**src/rtl/pipe_hazard_ctrl.sv**
```systemverilog
// Stall/flush scheduler for the 5-stage pipeline: load-use bubbles, redirect flushes,
// data-memory wait holds with timeout detection, and a saturating stall counter.
module pipe_hazard_ctrl #(
    parameter int MAX_WAIT = 16,
    parameter int CNT_W    = 16
) (
    input  logic             clk,
    input  logic             rst_n,
    input  logic [4:0]       id_rs1,
    input  logic [4:0]       id_rs2,
    input  logic             id_uses_rs2,
    input  logic             ex_memRead,
    input  logic [4:0]       ex_rd,
    input  logic             redirect,
    input  logic             mem_req,
    input  logic             mem_ready,
    output logic             pc_write,
    output logic             ifid_write_en,
    output logic             ifid_flush,
    output logic             idex_bubble,
    output logic             exmem_bubble,
    output logic             pipe_hold,
    output logic             mem_timeout,
    output logic [CNT_W-1:0] stall_count
);

    localparam int WAIT_W = $clog2(MAX_WAIT) + 1;
    localparam logic [WAIT_W-1:0] WAIT_LAST = WAIT_W'(MAX_WAIT - 1);

    typedef enum logic [1:0] {
        RUN      = 2'd0,
        MEM_WAIT = 2'd1,
        TIMEOUT  = 2'd2
    } state_t;

    state_t            state, state_nxt;
    logic [WAIT_W-1:0] wait_cnt, wait_cnt_nxt;
    logic [CNT_W-1:0]  stall_cnt;
    logic              lu;
    logic              mem_stall;
    logic              hold_mode;

    function automatic logic [CNT_W-1:0] sat_inc(input logic [CNT_W-1:0] v);
        return (&v) ? v : v + 1'b1;
    endfunction

    assign lu = ex_memRead && (ex_rd != 5'd0) &&
                ((ex_rd == id_rs1) || (id_uses_rs2 && (ex_rd == id_rs2)));
    assign mem_stall = mem_req && !mem_ready;

    // A held EX/MEM keeps redirect and lu stable, so they are only decoded once the wait ends.
    assign hold_mode = (state == TIMEOUT) || ((state == MEM_WAIT) && !mem_ready);

    always_comb begin
        pc_write      = 1'b1;
        ifid_write_en = 1'b1;
        ifid_flush    = 1'b0;
        idex_bubble   = 1'b0;
        exmem_bubble  = 1'b0;
        pipe_hold     = 1'b0;
        if (!rst_n) begin
            pc_write      = 1'b0;
            ifid_write_en = 1'b0;
            ifid_flush    = 1'b1;
            idex_bubble   = 1'b1;
            exmem_bubble  = 1'b1;
        end else if (hold_mode || mem_stall) begin
            pipe_hold     = 1'b1;
            pc_write      = 1'b0;
            ifid_write_en = 1'b0;
        end else if (redirect) begin
            ifid_flush    = 1'b1;
            idex_bubble   = 1'b1;
            exmem_bubble  = 1'b1;
        end else if (lu) begin
            pc_write      = 1'b0;
            ifid_write_en = 1'b0;
            idex_bubble   = 1'b1;
        end
    end

    always_comb begin
        state_nxt    = state;
        wait_cnt_nxt = wait_cnt;
        case (state)
            RUN: begin
                if (mem_stall) begin
                    state_nxt    = MEM_WAIT;
                    wait_cnt_nxt = WAIT_W'(1);
                end
            end
            MEM_WAIT: begin
                if (mem_ready) begin
                    state_nxt    = RUN;
                    wait_cnt_nxt = '0;
                end else if (wait_cnt == WAIT_LAST) begin
                    state_nxt = TIMEOUT;
                end else begin
                    wait_cnt_nxt = wait_cnt + 1'b1;
                end
            end
            TIMEOUT: state_nxt = TIMEOUT;
            default: begin
                state_nxt    = RUN;
                wait_cnt_nxt = '0;
            end
        endcase
    end

    always_ff @(posedge clk) begin
        if (!rst_n) begin
            state     <= RUN;
            wait_cnt  <= '0;
            stall_cnt <= '0;
        end else begin
            state    <= state_nxt;
            wait_cnt <= wait_cnt_nxt;
            if (!pc_write)
                stall_cnt <= sat_inc(stall_cnt);
        end
    end

    // TIMEOUT is left only through reset, so the state itself is the sticky flag.
    assign mem_timeout = (state == TIMEOUT);
    assign stall_count = stall_cnt;

endmodule

```
**config.mk**
```make
export PLATFORM = ihp-sg13g2
export DESIGN_NAME = pipe_hazard_ctrl
export DESIGN_NICKNAME = d
export VERILOG_FILES = /design/src/rtl/pipe_hazard_ctrl.sv
export SDC_FILE = /design/constraint.sdc
export NUM_CORES = 1
export LEC_CHECK = 0
export BUFFER_PORTS_ARGS = -buffer_cell sg13g2_buf_2
export CAP_MARGIN = 20
export CORE_MARGIN = 25
export CORE_UTILIZATION = 45
export CTS_CLUSTER_SIZE = 4
export DETAILED_ROUTE_END_ITERATION = 10
export PLACE_DENSITY = 0.7
export SLEW_MARGIN = 20
export SYNTH_ARGS = -nofsm -noshare
export SYNTH_HDL_FRONTEND = slang
export SYNTH_SLANG_ARGS = --single-unit
export TNS_END_PERCENT = 30
```
**constraint.sdc**
```tcl
create_clock -name clk -period 1.6 [get_ports clk]
set_input_delay 0.08 -clock clk [delete_from_list [all_inputs] [get_ports clk]]
set_output_delay 0.08 -clock clk [all_outputs]
set_load 0.02 [all_outputs]
```
==> impl_metrics.json, run 1 <==
{
  "number_of_antenna_diodes": 0,
  "leakage_nw": 167,
  "post_cts.resized_instances": 0,
  "report.final.hold_viol_count": 0,
  "yosysTopAreaCell": "dfrbpq_1",
  "most_area_consuming_cells_after_synthesis": "dfrbpq_1 42%, nor2_1 6.5%, a21oi_1 5.7%",
  "port_buffers": 44,
  "drv_fanout": 0,
  "detailed_place.area_um2": 3240,
  "synth-simple-area-share_pct": 28.2,
  "setup_viol": 0,
  "critical-path-slowest-cell": "dfrbpq_1",
  "drc_errors": 0,
  "dominant_combinational_cell_family_by_area_after_synthesis": "simple AND/OR/NAND/NOR gates",
  "cts_num_sinks": 23,
  "crit_path_start_kind": "flop",
  "grt_setup_unrepaired": "false",
  "grt_pass1_wl_mm": 8.15,
  "worstPathCellList": "and4_1, nand3_1, nor3_2, inv_2, nand4_1, mux2_1",
  "worstPathMaxFanout": 6,
  "grt_overflow_total": 0,
  "pwr_density_cell_nw_per_um2": 347,
  "final_cells": 255,
  "die_h_um": 127,
  "critical-path-max-stage-delay_ps": 230,
  "cts-htree-levels": 2,
  "vias_per_cell": 5.27,
  "postSynthAreaPerCell_um2": 14.8,
  "fraction_of_the_mapped_netlist_area_in_compound_gates_pct": 12.2,
  "holdBufCountCts": 0,
  "drt_wl_total_mm": 5.26,
  "slew-limit-headroom_pct": 88.4,
  "critical_path_class": "flop to flop",
  "synth-seq-area-share_pct": 41.9,
  "clkSlewWorstSetupHoldPaths_ps": 40,
  "yosys_warnings": 1,
  "gp_routability_congestion": 0.500,
  "root_cell_of_the_clock_tree": "buf_4",
  "crit_family": "simple AND/OR/NAND/NOR gates",
  "gr-usage-all-layers_pct": 4.57,
  "hold_path.startpoint": "rst_n",
  "drt_first_iter_violations": 72,
  "critical_path.n_buffers_inverters": 1,
  "end_kind": "flop",
  "hpwl_mm": 4.38,
  "period_share_pct": 81.3,
  "tns_ps": 0,
  "share_of_post_route_cells_with_drive_strength_above_1_pct": 21.2,
  "finalWorstPathRequiredPeriod_ps": 1300,
  "maximum_number_of_pins_on_one_net_before_global_route_repair": 9,
  "drtPass1Iterations": 4,
  "detail-route-antenna-nets": 0,
  "area_growth_syn_to_layout_pct": 23.3,
  "synth.cell_area_um2": 2690,
  "netlist-cell-type-count": 31,
  "floorplan.initialDensity_pct": 46.3,
  "timing_worst_slew_pin_value_ps": 292,
  "cts_tree": "done",
  "postLayoutCellArea_um2": 3310,
  "num_rows": 20,
  "postCtsSetupBuffers": 0,
  "count_of_placed_standard_cells_including_taps": 249,
  "worst_ir_drop_vdd_mv": 1.66,
  "synthMuxAreaShare_pct": 4.73,
  "synthXorXnorAreaFrac_pct": 5.94,
  "drv_cap": 0,
  "synth.top_cell.area_share_pct": 41.9,
  "cp_required_ps": 1680,
  "chipWidth_um": 127,
  "outcome": "finished, final reports clean",
  "worst_clock_skew_ps": 4.81,
  "fmaxAchievable_ghz": 0.768,
  "boundaryPins": 45,
  "timing.critical_path.arrival_ps": 1380,
  "timing.critical_path.from": "stall_count[2]$_SDFFE_PN0P_",
  "max-clock-path-buffers": 2,
  "clock_latency_ps": 190,
  "routedWlPerCell_um": 20.6,
  "die_area_um2": 16200,
  "synthCells": 181,
  "ys_ff_latch": 23,
  "min-delay-path-class": "input pin to flop",
  "worst_r2r_startpoint": "stall_count[2]$_SDFFE_PN0P_",
  "number_of_antenna_violations_at_the_first_check_in_global_routing": 0,
  "synth_ff_type": "dfrbpq_1",
  "number_of_vias_in_the_routed_layout": 1343,
  "final_nets": 278,
  "final-max-slew-violation-count": 0,
  "cts_buffers": 5,
  "floorplan_core_area_um2": 5810,
  "grt_pass1_vias": 1345,
  "inserted_tap_cell_count": 0
}
==> cells by family (layout without fill, tap and decap cells) <==
group	after synthesis	in the layout
buffers and inverters	24	76
AO/OA/AOI/OAI	33	33
flip-flops	23	23
multiplexers	7	7
XOR/XNOR	11	11
AND/OR/NAND/NOR	82	82
other	1	23
==> final timing paths <==
| kind | slack (ps) | cells after the start | end |
|---|---|---|---|
| setup / recovery | 300 | 6 | stall_count[2]$_SDFFE_PN0P_ |
| hold / removal | 80 | 3 | state[0]$_SDFFE_PN0P_ |
| setup reg to reg | 300 | 6 | stall_count[2]$_SDFFE_PN0P_ |
| hold reg to reg | 280 | 2 | wait_cnt[4]$_SDFFE_PN0P_ |
==> registers in the layout, indices dropped and copies added (netlist names) <==
name / flops
stall_count: 16
state: 2
wait_cnt: 5
==> where the power goes <==
| part | total, mW | switching [mW] | internal [mW] |
|---|---|---|---|
| Clock | 0.244 | 0.127 | 0.117 |
| Combinational | 0.115 | 0.0655 | 0.0493 |
| Sequential | 0.791 | 0.00620 | 0.785 |
==> Yosys cell counts (2+ instances only) <==
cell type / number
or2_1: 2
buf_4: 2
and2_1: 10
xor2_1: 9
nand3b_1: 2
a21oi_1: 17
nor2_1: 24
dfrbpq_1: 23
inv_1: 14
nand2_1: 6
nor2b_1: 3
nand4_1: 5
o21ai_1: 7
nand3_1: 14
and4_1: 4
mux2_1: 7
a22oi_1: 3
nor3_1: 5
a21o_1: 6
xnor2_1: 2
nand2b_1: 2
buf_1: 5
==> worst min-delay path: cells and delay by family <==
family	cells	cell delay (ps)
compound gates	1	30
simple gates	1	40
buf+inv	1	90
==> metal layers <==
layer	routed length [um]	GRT usage, %	vias up
Metal1	-	-	758
Metal4	31	0	0
Metal2	3250	12.4	575
Metal3	1980	6.58	10
Metal5	0	0	-
==> cell type report <==
class	instances	area [um^2]
repair buffers	55	486
fillers	342	2490
inverters	15	83.5
multi-input cells	133	1370
clock buffers	5	72.6
flip-flops and latches	23	1130
tie cells	23	167
clock inverters	1	5.44
==> placed cells by master (no fill, tap or decap), types with 7 or more instances in the layout <==
cell,Yosys,final
buf_2,1,44
nor2_1,24,24
dfrbpq_1,23,23
tiehi,1,23
a21oi_1,17,17
inv_1,14,15
nand3_1,14,14
and2_1,10,10
buf_1,5,10
xor2_1,9,9
o21ai_1,7,7
mux2_1,7,7
==> stage by stage <==
| stage | power, mW | util, % | worst slack (ps) | hold WS (ps) |
|---|---|---|---|---|
| finish | 1.15 | 57.1 | 299 | 77.8 |
| global route | 1.20 | 57.1 | 189 | 77.2 |
| CTS | 1.16 | 57.1 | 291 | 73.5 |
| detailed placement | 0.916 | 55.7 | 214 | 269 |
| global placement | 0.915 | 55.7 | 246 | 264 |
| floorplan | 0.874 | - | 412 | 255 |
(Power assumes the default switching activity.)
==> inputs of run 2 (changes only) <==
- clock period: 1.6 -> 1.26 ns (I/O delays scaled with it)
==> run 2 against run 1 <==
Sequential share of layout area fell by 1.3 points. Non-clock buffer count grew 19. First-iteration DRC count is 17% lower. Wire length grew 2.1%. Critical path depth rose by 3. Largest cell class unchanged. Largest power group unchanged. Highest routed layer unchanged.
==> impl_metrics.json, run 2 (synthesis results as in run 1) <==
{
  "port_buffers": 44,
  "die_h_um": 127,
  "drv_cap": 0,
  "combPwrFrac_pct": 10.7,
  "end_kind": "flop",
  "drt_wl_total_mm": 5.37,
  "number_of_vias_in_the_routed_layout": 1382,
  "gp_routability_congestion": 0.501,
  "routedWlPerCell_um": 19.6,
  "floorplan.initialDensity_pct": 46.3,
  "worstPathMaxFanout": 5,
  "boundaryPins": 45,
  "clock_latency_ps": 190,
  "power_report.internal_total_mw": 1.21,
  "final-max-slew-violation-count": 0,
  "outcome": "finished, final reports clean",
  "min_delay_path_depth": 3,
  "inserted_tap_cell_count": 0,
  "floorplan_core_area_um2": 5810,
  "pwr_density_cell_nw_per_um2": 425,
  "cts_num_sinks": 23,
  "root_cell_of_the_clock_tree": "buf_4",
  "worstHoldEndpoint": "state[0]$_SDFFE_PN0P_",
  "period_share_pct": 93.6,
  "crit_path_start_kind": "flop",
  "num_rows": 20,
  "holdBufCountCts": 0,
  "setup_viol": 0,
  "postLayoutCellArea_um2": 3450,
  "layout_commonest_cell": "buf_2",
  "detailed_place.area_um2": 3340,
  "hold_path.startpoint": "rst_n",
  "crit_family": "compound AO/OA/AOI/OAI gates",
  "cts_buffers": 5,
  "number_of_antenna_diodes": 0,
  "gr-usage-all-layers_pct": 4.73,
  "tns_ps": 0,
  "finalWorstPathRequiredPeriod_ps": 1180,
  "slew-limit-headroom_pct": 92.2,
  "worst_r2r_startpoint": "state[1]$_SDFFE_PN0P_",
  "cts_tree": "done",
  "maximum_number_of_pins_on_one_net_before_global_route_repair": 9,
  "timing.rr.end": "stall_count[1]$_SDFFE_PN0P_",
  "leakage_nw": 156,
  "final_nets": 297,
  "cp_required_ps": 1330,
  "timing.reg2reg.setup_slack_ps": 80,
  "largest_reg_flops": 16,
  "critical-path-max-stage-delay_ps": 200,
  "worst_clock_skew_ps": 5.04,
  "drt_first_iter_violations": 60,
  "area_growth_syn_to_layout_pct": 28.4,
  "fmaxAchievable_ghz": 0.848,
  "timing.critical_path.arrival_ps": 1250,
  "drtPass1Iterations": 3,
  "p_switching_uw": 255,
  "worstRegToRegCells": 9,
  "max-clock-path-buffers": 2,
  "worstPathCellList": "nand2b_1, a21oi_1, nor3_1, o21ai_1, buf_2, buf_1, buf_1, a21o_1, a21oi_1",
  "drv_fanout": 0,
  "vias_per_cell": 5.04,
  "critical_path.n_buffers_inverters": 3,
  "power.total_mw": 1.47,
  "die_area_um2": 16200,
  "grt_setup_unrepaired": "true",
  "critical_path_class": "flop to flop",
  "timing_worst_slew_pin_value_ps": 196,
  "share_of_post_route_cells_with_drive_strength_above_1_pct": 20.8,
  "min-delay-path-class": "input pin to flop",
  "drc_errors": 0,
  "power.share.switching_pct": 17.3,
  "hpwl_mm": 4.56,
  "detail-route-antenna-nets": 0,
  "clkSlewWorstSetupHoldPaths_ps": 50,
  "layout.filler_cells": 356,
  "layout_common_cells": "46 x buf_2, 28 x buf_1, 24 x nor2_1",
  "number_of_antenna_violations_at_the_first_check_in_global_routing": 0,
  "pwr-share-clk_pct": 21.2,
  "critical-path-slowest-cell": "dfrbpq_1",
  "grt_overflow_total": 0,
  "report.final.hold_viol_count": 0,
  "grt_pass1_wl_mm": 8.51,
  "p_seq_share_pct": 68.1,
  "chipWidth_um": 127,
  "cts-htree-levels": 2,
  "fin_hold_ws_ps": 63.2,
  "grt_pass1_vias": 1413,
  "worst_ir_drop_vdd_mv": 3.08
}
-- run 2: cell types whose count changed in the layout (fill, tap and decap cells not counted), sizes merged --
| cell | change |
|---|---|
| buf | +19 |
-- run 2: layer usage --
layer | wire length (um) | up-vias | GRT usage, %
Metal5 | 0 | - | 0
Metal4 | 6 | 0 | 0
Metal3 | 2000 | 4 | 6.49
Metal2 | 3360 | 580 | 13.3
Metal1 | - | 798 | -
-- run 2: what timing repair did --
action | 4_1_cts | 5_1_grt
gates resized for setup | 0 | 3
setup buffers | 0 | 4
setup endpoints to repair | 0 | 7
hold endpoints to repair | 0 | 0
-- run 2: how the worst max path moves through the flow --
| stage | startpoint | to | depth (start not counted) |
|---|---|---|---|
| final | state[1]$_SDFFE_PN0P_ | stall_count[1]$_SDFFE_PN0P_ | 9 |
| after detailed placement | ex_rd[2] | stall_count[5]$_SDFFE_PN0P_ | 8 |
| after floorplan | stall_count[2]$_SDFFE_PN0P_ | stall_count[2]$_SDFFE_PN0P_ | 6 |
| after global routing | stall_count[10]$_SDFFE_PN0P_ | stall_count[2]$_SDFFE_PN0P_ | 6 |
| after global placement | ex_rd[3] | stall_count[5]$_SDFFE_PN0P_ | 8 |
| after CTS | state[1]$_SDFFE_PN0P_ | ifid_write_en | 8 |
-- run 2: stage by stage --
stage,instances,worst slack (ps),util [%]
after CTS,270,19.4,58.8
after detailed placement,264,-50.7,57.5
after floorplan,203,71.5,-
after global placement,264,30.8,57.5
after global routing,274,-2.37,59.4
final,274,81.1,59.4
-- run 2: power by group through the flow --
stage                     sequential, mW  clock (mW)  combinational, mW
final                               1.00       0.311              0.157
after global routing               0.999       0.347              0.176
after CTS                          0.999       0.320              0.153
after detailed placement            1.01           0              0.153
after global placement              1.01           0              0.152
after floorplan                     1.02           0             0.0913
-- run 2: cell type report --
cell class	instances	area, um^2	share of cell area, %
clock buffer	5	72.6	2.10
clock inverter	1	5.44	0.158
inverter	15	83.5	2.42
multi-input combinational	133	1370	39.7
sequential	23	1130	32.8
tie	23	167	4.84
timing repair buffer	74	621	18.0
-- run 2: worst min-delay path, stage by stage --
cell     delay [ps]
buf_2            90
nand2_1          40
a21oi_1          30
